--- config.mk ---
export PLATFORM = asap7
export DESIGN_NAME = game_ctrl
export DESIGN_NICKNAME = d
export VERILOG_FILES = /design/src/rtl/game_ctrl.sv
export SDC_FILE = /design/constraint.sdc
export NUM_CORES = 1
export LEC_CHECK = 0
export BUFFER_PORTS_ARGS = -buffer_cell BUFx2_ASAP7_75t_R
export CAP_MARGIN = 20
export CORE_ASPECT_RATIO = 0.8
export CORE_MARGIN = 1
export CORE_UTILIZATION = 45
export CORNER = TC
export DETAILED_ROUTE_END_ITERATION = 8
export GPL_ROUTABILITY_DRIVEN = 0
export GPL_TIMING_DRIVEN = 0
export MAX_ROUTING_LAYER = M5
export PLACE_DENSITY = 0.77
export SYNTH_ARGS = -nofsm -noshare
export SYNTH_HDL_FRONTEND = slang
export SYNTH_SLANG_ARGS = --single-unit
--- constraint.sdc ---
# times in ps, capacitances in fF
create_clock -name clk -period 410 [get_ports clk]
set_clock_uncertainty 10 [all_clocks]
set_input_delay 82 -clock clk [delete_from_list [all_inputs] [get_ports clk]]
set_output_delay 82 -clock clk [all_outputs]
set_load 5 [all_outputs]
--- src/rtl/game_ctrl.sv ---
// Pong-style match controller: sequences IDLE/SERVE/PLAY/POINT/OVER, keeps scores and picks the winner.
// Define GAME_CTRL_WIN_BY_TWO_EN to require a two-point lead to win (deuce folds back to WIN_SCORE-1).
module game_ctrl #(
  parameter int WIN_SCORE    = 11,
  parameter int SERVE_FRAMES = 60,
  parameter int SCREEN_WIDTH = 640,
  parameter int BALL_SIZE    = 4
) (
  input  logic       clk,
  input  logic       reset,
  input  logic       frame_tick,
  input  logic       start,
  input  logic [9:0] ball_x,
  output logic       ball_load,
  output logic       ball_run,
  output logic       serve_dir,
  output logic [3:0] score1,
  output logic [3:0] score2,
  output logic [1:0] winner,
  output logic [2:0] state
);

  localparam logic [2:0] IDLE  = 3'd0;
  localparam logic [2:0] SERVE = 3'd1;
  localparam logic [2:0] PLAY  = 3'd2;
  localparam logic [2:0] POINT = 3'd3;
  localparam logic [2:0] OVER  = 3'd4;

  localparam int              CNT_W      = $clog2(SERVE_FRAMES + 1);
  localparam logic [CNT_W-1:0] SERVE_LAST = CNT_W'(SERVE_FRAMES);
  localparam logic [4:0]      WIN5       = 5'(WIN_SCORE);
  localparam logic [3:0]      WIN4       = 4'(WIN_SCORE);
  localparam logic [9:0]      RIGHT_EDGE = 10'(SCREEN_WIDTH - BALL_SIZE);

  logic             start_q;
  logic             armed;
  logic             start_rise;
  logic [CNT_W-1:0] serve_cnt;
  logic [CNT_W-1:0] serve_cnt_inc;
  logic             point_won;
  logic             last_p1;

  logic       point_hit;
  logic       p1_scores;
  logic [4:0] s1_next;
  logic [4:0] s2_next;
  logic [4:0] scorer_new;
  logic [4:0] other_new;
  logic       won;
  logic [3:0] s1_sat;
  logic [3:0] s2_sat;

  // armed stays low until start is seen low, so a button held through reset release cannot start a game
  assign start_rise    = start && !start_q && armed;
  assign serve_cnt_inc = serve_cnt + CNT_W'(1);
  assign ball_run      = (state == PLAY);

  assign point_hit = frame_tick && ((ball_x == 10'd0) || (ball_x >= RIGHT_EDGE));
  assign p1_scores = (ball_x != 10'd0);

  // Score arithmetic is one bit wider so a point past WIN_SCORE can still be judged before saturating
  always_comb begin
    s1_next    = {1'b0, score1} + {4'd0, p1_scores};
    s2_next    = {1'b0, score2} + {4'd0, !p1_scores};
    scorer_new = p1_scores ? s1_next : s2_next;
    other_new  = p1_scores ? s2_next : s1_next;
    s1_sat     = (s1_next > WIN5) ? WIN4 : s1_next[3:0];
    s2_sat     = (s2_next > WIN5) ? WIN4 : s2_next[3:0];
`ifdef GAME_CTRL_WIN_BY_TWO_EN
    won = (scorer_new >= WIN5) && (scorer_new >= other_new + 5'd2);
    if ((s1_next == WIN5) && (s2_next == WIN5)) begin
      s1_sat = WIN4 - 4'd1;
      s2_sat = WIN4 - 4'd1;
    end
`else
    won = (scorer_new >= WIN5);
`endif
  end

  always_ff @(posedge clk or posedge reset) begin
    if (reset) begin
      state     <= IDLE;
      score1    <= 4'd0;
      score2    <= 4'd0;
      winner    <= 2'b00;
      ball_load <= 1'b0;
      serve_dir <= 1'b1;
      serve_cnt <= '0;
      start_q   <= 1'b0;
      armed     <= 1'b0;
      point_won <= 1'b0;
      last_p1   <= 1'b0;
    end else begin
      start_q   <= start;
      ball_load <= 1'b0;
      if (!start) begin
        armed <= 1'b1;
      end
      case (state)
        IDLE: begin
          if (start_rise) begin
            state     <= SERVE;
            ball_load <= 1'b1;
            serve_cnt <= '0;
            serve_dir <= 1'b1;
          end
        end
        SERVE: begin
          if (frame_tick) begin
            serve_cnt <= serve_cnt_inc;
            if (serve_cnt_inc == SERVE_LAST) begin
              state <= PLAY;
            end
          end
        end
        PLAY: begin
          if (point_hit) begin
            state     <= POINT;
            score1    <= s1_sat;
            score2    <= s2_sat;
            point_won <= won;
            last_p1   <= p1_scores;
          end
        end
        // The serve goes away from whoever just scored
        POINT: begin
          if (point_won) begin
            state  <= OVER;
            winner <= last_p1 ? 2'b01 : 2'b10;
          end else begin
            state     <= SERVE;
            ball_load <= 1'b1;
            serve_cnt <= '0;
            serve_dir <= last_p1;
          end
        end
        OVER: begin
          if (start_rise) begin
            state  <= IDLE;
            score1 <= 4'd0;
            score2 <= 4'd0;
            winner <= 2'b00;
          end
        end
        default: state <= IDLE;
      endcase
    end
  end

endmodule

==> flow_summary.ini, run 1 <==
[sta]
hold_viol = 0
setup-tns-final_ps = 0
rsz0062_at_grt = no
setup_violations = 0
worst_slew_pin_slew_ps = 215
period_needed_ps = 345
timing.final.crit_share_pct = 84.1
max_slew_margin_pct = 32.9
max_freq_ghz = 2.90
slew_violations = 0

[clock_network]
cts.sinks = 25
clk_pin_slew_ps = 41
cts_buffers = 3
cts_tree = done
cts_setup_buffers = 0
htree_num_levels = 1
holdBufCountCts = 0
root_buffer = BUFx2
cts.repair.resized = 0
clk_path_buf_depth = 2
clk_latency_ps = 50

[floorplan]
start_util_pct = 45.9
die_x_um = 9.88
die_h_um = 8.30
rows = 23
io_pins = 30
core_area_um2 = 48.6
dieArea_um2 = 82.0

[synthesis]
synth_most_common_cell = DFFASRHQNx1
yosys.area.top_type = DFFASRHQNx1
ys_types = 33
synth_common_cells = DFFASRHQNx1 (25), INVx1 (22), OA21x2 (13), NAND2x1 (11), AO21x1 (10)
ys_ff_latch = 25
synth_area_um2 = 22.3
synth_seq_area_share_pct = 42.4
yosysWarningCount = 1
synth_ff_type = DFFASRHQNx1
syn_avg_cell_area_um2 = 0.139
synthArstFlopShare_pct = 100
synth_top_area_share_pct = 42.4
synth_cells = 161
ys_top_cells_by_area = DFFASRHQNx1 (42%), OA21x2 (5.9%), INVx1 (4.3%), NAND2x1 (4.3%), AO21x1 (3.9%)

[global_routing]
grt_first_pass_wirelength_um = 701
overflow = 0
grt_pass1_vias = 1555
grt_max_degree = 26
grt_usage_pct = 8.64

[finish]
n_fill_cell = 285
drive_above_1_share_pct = 33.5
fin_nets = 233
final_util_pct = 55.8
area_delta_synth_final_pct = 21.5
antenna_cells = 0

[setup_path]
reg2reg_depth = 5
r2r-end = score2[2]$_DFFE_PP0P_
cp-startpoint = state[0]$_DFFE_PP0P_
slowest_stage = DFFASRHQNx1
arrival_ps = 253
crit_path_end = ball_run
max_stage_delay_ps = 90
crit_required_ps = 318
cp_max_fo = 7
path_delay_family = flip-flops
crit_type = reg -> out
cp.depth = 4
crit_buf_inv = 2
path_cells = AND2x2 -> NAND2x1 -> INVx1 -> BUFx2
worstSetupEndpointType = primary output
reg2reg_from = state[0]$_DFFE_PP0P_
start_kind = flip-flop
reg2reg_slack_ps = 119

[detailed_routing]
wl_um = 421
detail-route-antenna-nets = 0
routed_via_density = 6.39
vias = 1688
drt_iter0_markers = 59
post_drt_wl_per_cell_um = 1.59
route.detailed.drc = 0
first_pass_iters = 3

[min_path]
holdCritPathClass = in -> reg
holdPathStages = 1

[placed_design]
port_buffers = 29
dp_hpwl_um = 324

[run_status]
status = finished clean

[flow_run]
drv_cap = 0

[power]
cellPowerDensity_mw_per_mm2 = 12700
ir_worst_vdd_uv = 3630
p_leak_nw = 19.4
-- power by group --
part	leakage (nW)	total (W)	internal (W)	switching, W
registers	4.21	0.000118	0.0000910	0.0000266
logic	14.9	0.000196	0.0000851	0.000111
clock network	0.273	0.0000312	0.0000100	0.0000212
-- routing by layer --
layer  part of all wire [%]  wire length [um]  vias up  GRT usage, %
M2                       44               184      924          16.7
M6                        0                 0        0             -
M7                        0                 0        -             -
M5                      4.0                17        0          2.44
M3                       45               190       85          11.8
M4                      6.9                29       17          1.53
M1                        -                 -      662             -
-- cell families (layout without fill, tap and decap cells) --
group / count (synthesis) / after routing / synth area share [%]
compound gates: 49 / 49 / 25.7
xor+xnor: 1 / 1 / 0.718
buf+inv: 26 / 59 / 5.61
flops: 25 / 25 / 42.4
other cells: 1 / 25 / 0.196
simple gates: 59 / 59 / 25.4
-- worst register-to-register path, delay by kind of cell (launching register included) --
family           cells  stage delay, ps
flip-flops           1              90
AND/OR/NAND/NOR      3             110
AO/OA/AOI/OAI        2              71
-- cell type report --
cell class	count	area, um^2	share of cell area, %
multi-input combinational	109	11.6	42.6
sequential	25	9.48	34.9
timing repair buffer	29	2.11	7.79
tap	46	1.34	4.94
inverter	25	1.14	4.19
tie	25	1.09	4.03
clock buffer	4	0.292	1.07
buffer	1	0.117	0.430
-- through the flow --
stage,power [W],instance area [um^2],setup WS (ps),hold slack [ps],instances
2_1_floorplan,0.000279,23.4,119,41.4,185
3_3_place_gp,0.000315,26.8,90.2,43.6,260
3_5_place_dp,0.000315,26.8,89.7,43.7,260
4_1_cts,0.000345,27.1,65.8,17.7,264
5_1_grt,0.000357,27.1,55.9,15.2,264
6_report,0.000345,27.1,65.2,19.1,264
-- state kept, by name (all words and copies together), names as in the netlist --
name and flops:
serve_cnt 6, score1 4, score2 4, state 3
winner 2, armed 1, ball_load 1, last_p1 1
point_won 1, serve_dir 1, start_q 1
-- worst min-delay path by stage --
stage	startpoint	end	slack [ps]
global placement	armed$_DFFE_PP0N_	armed$_DFFE_PP0N_	44
CTS	start	start_q$_DFF_PP0_	18
detailed placement	armed$_DFFE_PP0N_	armed$_DFFE_PP0N_	44
global route	start	start_q$_DFF_PP0_	15
floorplan	armed$_DFFE_PP0N_	armed$_DFFE_PP0N_	41
finish	start	start_q$_DFF_PP0_	19
-- cell usage in the layout (no fill, tap or decap), types with 2 or more instances in the layout --
| cell | synthesis | final |
|---|---|---|
| BUFx2 | 0 | 33 |
| DFFASRHQNx1 | 25 | 25 |
| TIEHIx1 | 1 | 25 |
| INVx1 | 22 | 22 |
| OA21x2 | 13 | 13 |
| NAND2x1 | 11 | 11 |
| AO21x1 | 10 | 10 |
| AND2x2 | 9 | 9 |
| NOR2x1 | 9 | 9 |
| OAI21x1 | 5 | 5 |
| AND3x1 | 5 | 5 |
| AND4x1 | 5 | 5 |
| OAI22x1 | 5 | 5 |
| OR3x1 | 5 | 5 |
| AND5x1 | 4 | 4 |
| OR4x1 | 3 | 3 |
| INVx2 | 3 | 3 |
| AO221x1 | 3 | 3 |
| AOI21x1 | 3 | 3 |
| AO32x1 | 3 | 3 |
| OA22x2 | 3 | 3 |
| OR2x2 | 2 | 2 |
(Power assumes the default switching activity.)
==> run 2: changes to the inputs <==
--- a/config.mk
+++ b/config.mk
@@ -15,7 +15,7 @@
 export GPL_ROUTABILITY_DRIVEN = 0
 export GPL_TIMING_DRIVEN = 0
 export MAX_ROUTING_LAYER = M5
-export PLACE_DENSITY = 0.77
+export PLACE_DENSITY = 0.79
 export SYNTH_ARGS = -nofsm -noshare
 export SYNTH_HDL_FRONTEND = slang
 export SYNTH_SLANG_ARGS = --single-unit
==> constraint.sdc (replaced) <==
# times in ps, capacitances in fF
create_clock -name clk -period 310 [get_ports clk]
set_clock_uncertainty 10 [all_clocks]
set_input_delay 62 -clock clk [delete_from_list [all_inputs] [get_ports clk]]
set_output_delay 62 -clock clk [all_outputs]
set_load 5 [all_outputs]
==> run 2 against run 1 <==
  * Register-to-register slack worse by 100 ps
  * Via count up 3.6%
  * Wire length up 1.2%
  * Critical path depth unchanged
  * Sequential share of layout area down 0.43 points
  * Non-clock buffer count up 4
  * Cell count up 1.5%
  * Flip-flop and latch count unchanged
  * Final area up 1.2%
  * Count of clock-buffer cells in the layout unchanged
  * Hold slack worse by 4.9 ps
  * First-iteration DRC count unchanged
  * Largest power group unchanged
==> flow_summary.ini, run 2 (synthesis results as in run 1) <==
[run_status]
status = finished clean

[placed_design]
port_buffers = 29
dp_hpwl_um = 327
place_area_um2 = 26.8
dp.cells = 260

[finish]
drive_above_1_share_pct = 34.7
largestRegisters = serve_cnt x6, score1 x4, score2 x4
layout_commonest_cell = BUFx2
instances_no_fill = 268
fin_nets = 237
largest_reg_flops = 6
final_area_um2 = 27.5
final_util_pct = 56.5
final_cell_mix = BUFx2 (34), DFFASRHQNx1 (25), TIEHIx1 (25)
area_delta_synth_final_pct = 23.0
top_register = serve_cnt
antenna_cells = 0

[clock_network]
clk_path_buf_depth = 2
root_buffer = BUFx2
cts_tree = done
cts.sinks = 25
clk_pin_slew_ps = 42
clk_latency_ps = 51
htree_num_levels = 1
cts_buffers = 3

[global_routing]
grt_pass1_vias = 1559
grt_usage_pct = 8.54
grt_max_degree = 26
grt_first_pass_wirelength_um = 699
overflow = 0

[sta]
max_slew_margin_pct = 33.0
period_needed_ps = 299
timing.final.crit_share_pct = 96.3
rsz0062_at_grt = no
worst_slew_pin_slew_ps = 214
setup-tns-final_ps = 0
slew_violations = 0
hold_viol = 0
setup_violations = 0
max_freq_ghz = 3.35

[floorplan]
die_h_um = 8.30
die_x_um = 9.88
rows = 23
start_util_pct = 45.9
dieArea_um2 = 82.0
io_pins = 30
core_area_um2 = 48.6

[setup_path]
cp_max_fo = 4
start_kind = flip-flop
worstSetupEndpointType = primary output
arrival_ps = 227
crit_type = reg -> out
crit_required_ps = 238

[detailed_routing]
routed_via_density = 6.53
wl_um = 426
vias = 1749
route.detailed.drc = 0
detail-route-antenna-nets = 0
first_pass_iters = 4
drt_iter0_markers = 59
post_drt_wl_per_cell_um = 1.59

[flow_run]
drv_cap = 0

[power]
p_leak_nw = 19.8
cellPowerDensity_mw_per_mm2 = 16900
ir_worst_vdd_uv = 4890

[min_path]
holdCritPathClass = in -> reg
-- run 2: cell count changes in the layout (fill, tap and decap cells not counted), sizes merged --
cell | before | now
BUF | 34 | 38
-- run 2: per-layer routing --
metal | share of wire [%] | track usage, % | routed length, um | up-vias
M7 | 0 | - | 0 | -
M6 | 0 | - | 0 | 0
M5 | 2.8 | 1.86 | 12 | 0
M4 | 8.5 | 2.12 | 36 | 13
M3 | 44 | 11.4 | 187 | 99
M2 | 45 | 16.8 | 190 | 967
M1 | - | - | - | 670
-- run 2: metrics by stage --
step	setup WS, ps	hold slack, ps	power [W]
floorplan	36.8	41.4	0.000369
global placement	11.0	43.5	0.000415
detailed placement	9.62	45.3	0.000417
CTS	12.5	14.2	0.000465
global route	4.18	12.5	0.000482
finish	11.3	14.3	0.000465
-- run 2: layout make-up --
type,count,area [um^2]
plain buffers,1,0.117
well taps,46,1.34
tie cells,25,1.09
repair buffers,33,2.45
multi-input cells,109,11.6
clock buffers,4,0.292
fillers,279,21.2
flip-flops and latches,25,9.48
inverters,25,1.14
-- run 2: repair_timing --
item / CTS / global route
resized for setup: 0 / 0
setup buffers: 3 / 0
endpoints found under the setup margin: 1 / 0
hold buffers: 1 / 0
hold endpoints to repair: 1 / 0
-- run 2: worst paths after layout --
| path | from | end | slack [ps] | cells after the start |
|---|---|---|---|---|
| setup / recovery | state[0]$_DFFE_PP0P_ | ball_run | 11 | 4 |
| hold reg to reg | armed$_DFFE_PP0N_ | armed$_DFFE_PP0N_ | 42 | 1 |
| setup reg to reg | state[1]$_DFFE_PP0P_ | score2[2]$_DFFE_PP0P_ | 19 | 6 |
| max in group asynchronous | reset | serve_dir$_DFFE_PP1P_ | 161 | 2 |
| min in group asynchronous | reset | score1[3]$_DFFE_PP0P_ | 47 | 2 |
| hold / removal | start | start_q$_DFF_PP0_ | 14 | 2 |
-- run 2: critical path, cell delays in order, from the launching register on --
cell and delay (ps):
DFFASRHQNx1 72, AND2x2 30, NAND2x1 18, INVx1 23
BUFx2 33
-- run 2: where the power goes --
| part | switching [W] | internal, W | total [W] |
|---|---|---|---|
| logic | 0.000155 | 0.000119 | 0.000275 |
| clock network | 0.0000282 | 0.0000132 | 0.0000415 |
| registers | 0.0000291 | 0.000120 | 0.000149 |
| total | 0.000213 | 0.000253 | 0.000465 |
==> run 3: changes to the inputs <==
--- a/config.mk
+++ b/config.mk
@@ -8,14 +8,14 @@
 export BUFFER_PORTS_ARGS = -buffer_cell BUFx2_ASAP7_75t_R
 export CAP_MARGIN = 20
 export CORE_ASPECT_RATIO = 0.8
-export CORE_MARGIN = 1
+export CORE_MARGIN = 1.2
 export CORE_UTILIZATION = 45
 export CORNER = TC
 export DETAILED_ROUTE_END_ITERATION = 8
 export GPL_ROUTABILITY_DRIVEN = 0
 export GPL_TIMING_DRIVEN = 0
-export MAX_ROUTING_LAYER = M5
 export PLACE_DENSITY = 0.79
+export REMOVE_ABC_BUFFERS = 1
 export SYNTH_ARGS = -nofsm -noshare
 export SYNTH_HDL_FRONTEND = slang
 export SYNTH_SLANG_ARGS = --single-unit
==> run 3 against run 2 <==
  * Non-clock buffer count shrank 1
  * Cell count shrank 1.1%
  * Combinational power shrank 1%
  * Count of clock-buffer cells in the layout is the same
  * Largest cell class unchanged
  * Critical path type unchanged
  * Largest power group unchanged
==> flow_summary.ini, run 3 (synthesis results as in run 1) <==
[floorplan]
die_x_um = 10.3
core_area_um2 = 46.5
start_util_pct = 48.0
dieArea_um2 = 89.4
io_pins = 30
die_h_um = 8.70
rows = 22

[sta]
timing.final.crit_share_pct = 95.6
max_slew_margin_pct = 32.6
setup_violations = 0
max_freq_ghz = 3.37
setup-tns-final_ps = 0
rsz0062_at_grt = no
slew_violations = 0
hold_viol = 0
worst_slew_pin_slew_ps = 216
period_needed_ps = 296

[setup_path]
cp-startpoint = state[1]$_DFFE_PP0P_
start_kind = flip-flop
max_stage_delay_ps = 74
crit_path_end = ball_run
r2r-end = score2[2]$_DFFE_PP0P_
crit_top_cell = INVx2
reg2reg_slack_ps = 17
crit_required_ps = 238
cp.depth = 4
reg2reg_depth = 6
worstSetupEndpointType = primary output
crit_buf_inv = 3
slowest_stage = DFFASRHQNx1
path_cells = INVx2 -> NAND2x1 -> INVx2 -> BUFx2
arrival_ps = 224
crit_type = reg -> out
reg2reg_from = state[1]$_DFFE_PP0P_
path_delay_family = flip-flops
cp_max_fo = 7

[power]
ir_worst_vdd_uv = 4900
p_leak_nw = 19.9
cellPowerDensity_mw_per_mm2 = 17300

[global_routing]
grt_max_degree = 26
grt_pass1_vias = 1606
m4_usage_pct = 2.34
grt_usage_pct = 5.99
grt_use_m2_pct = 14.5
overflow = 0
grtUsagem3_pct = 11.3
top_usage_layer = M2
grt_first_pass_wirelength_um = 721

[run_status]
status = finished clean

[clock_network]
clk_path_buf_depth = 2
cts.sinks = 25
cts_tree = done
htree_num_levels = 1
root_buffer = BUFx2
clk_latency_ps = 51
cts_buffers = 3
clk_pin_slew_ps = 44

[detailed_routing]
drt_iter0_markers = 47
detail-route-antenna-nets = 0
route.detailed.drc = 0
routed_via_density = 6.51
wl_um = 429
first_pass_iters = 2
post_drt_wl_per_cell_um = 1.62
vias = 1725

[finish]
largestRegisters = serve_cnt x6, score1 x4, score2 x4
layout_commonest_cell = BUFx2
instances_no_fill = 265
final_util_pct = 59.0
top_register = serve_cnt
final_cell_mix = BUFx2 (33), DFFASRHQNx1 (25), TIEHIx1 (25)
area_delta_synth_final_pct = 22.8
drive_above_1_share_pct = 34.8
antenna_cells = 0
fin_nets = 236
largest_reg_flops = 6

[placed_design]
dp_hpwl_um = 338
port_buffers = 29
dp.cells = 257

[min_path]
holdCritPathClass = in -> reg

[flow_run]
drv_cap = 0
## run 3: area by class of cell
cell class              instances  area, um^2
inverters                      25        1.15
well taps                      44        1.28
multi-input cells             109        11.6
tie cells                      25        1.09
flip-flops and latches         25        9.48
repair buffers                 33        2.45
fillers                       259        19.1
clock buffers                   4       0.423
## run 3: worst min path at each step
stage	depth (start not counted)	from	slack, ps	endpoint
after global routing	2	start	10	start_q$_DFF_PP0_
after detailed placement	1	armed$_DFFE_PP0N_	44	armed$_DFFE_PP0N_
after global placement	1	armed$_DFFE_PP0N_	44	armed$_DFFE_PP0N_
after CTS	2	start	14	start_q$_DFF_PP0_
final	2	start	14	start_q$_DFF_PP0_
after floorplan	1	armed$_DFFE_PP0N_	41	armed$_DFFE_PP0N_
## run 3: per-layer routing
layer	share of wire [%]	wire length, um
M3	48	204
M7	0	0
M5	1.6	7
M4	11	46
M6	0	0
M2	40	170
## run 3: report_power, final
group	total (W)	switching (W)	internal (W)
Combinational	0.000271	0.000154	0.000117
Clock	0.0000529	0.0000294	0.0000236
Sequential	0.000150	0.0000293	0.000120
## run 3: repair_timing
item	in CTS	in global routing
setup buffers	3	0
endpoints found under the hold margin	1	0
gates resized for setup	0	1
hold buffers	1	0
pin swaps	0	0
gates cloned	0	0
setup endpoints to repair	1	1
## run 3: per-stage QoR
stage | hold slack [ps] | area (um^2) | worst slack, ps | power [W]
after global placement | 43.6 | 26.7 | 6.79 | 0.000413
final | 14.4 | 27.4 | 13.7 | 0.000474
after CTS | 13.6 | 27.4 | 9.23 | 0.000475
after floorplan | 41.4 | 23.3 | 36.5 | 0.000367
after detailed placement | 44.2 | 26.7 | 7.17 | 0.000416
after global routing | 10.1 | 27.4 | 3.40 | 0.000494
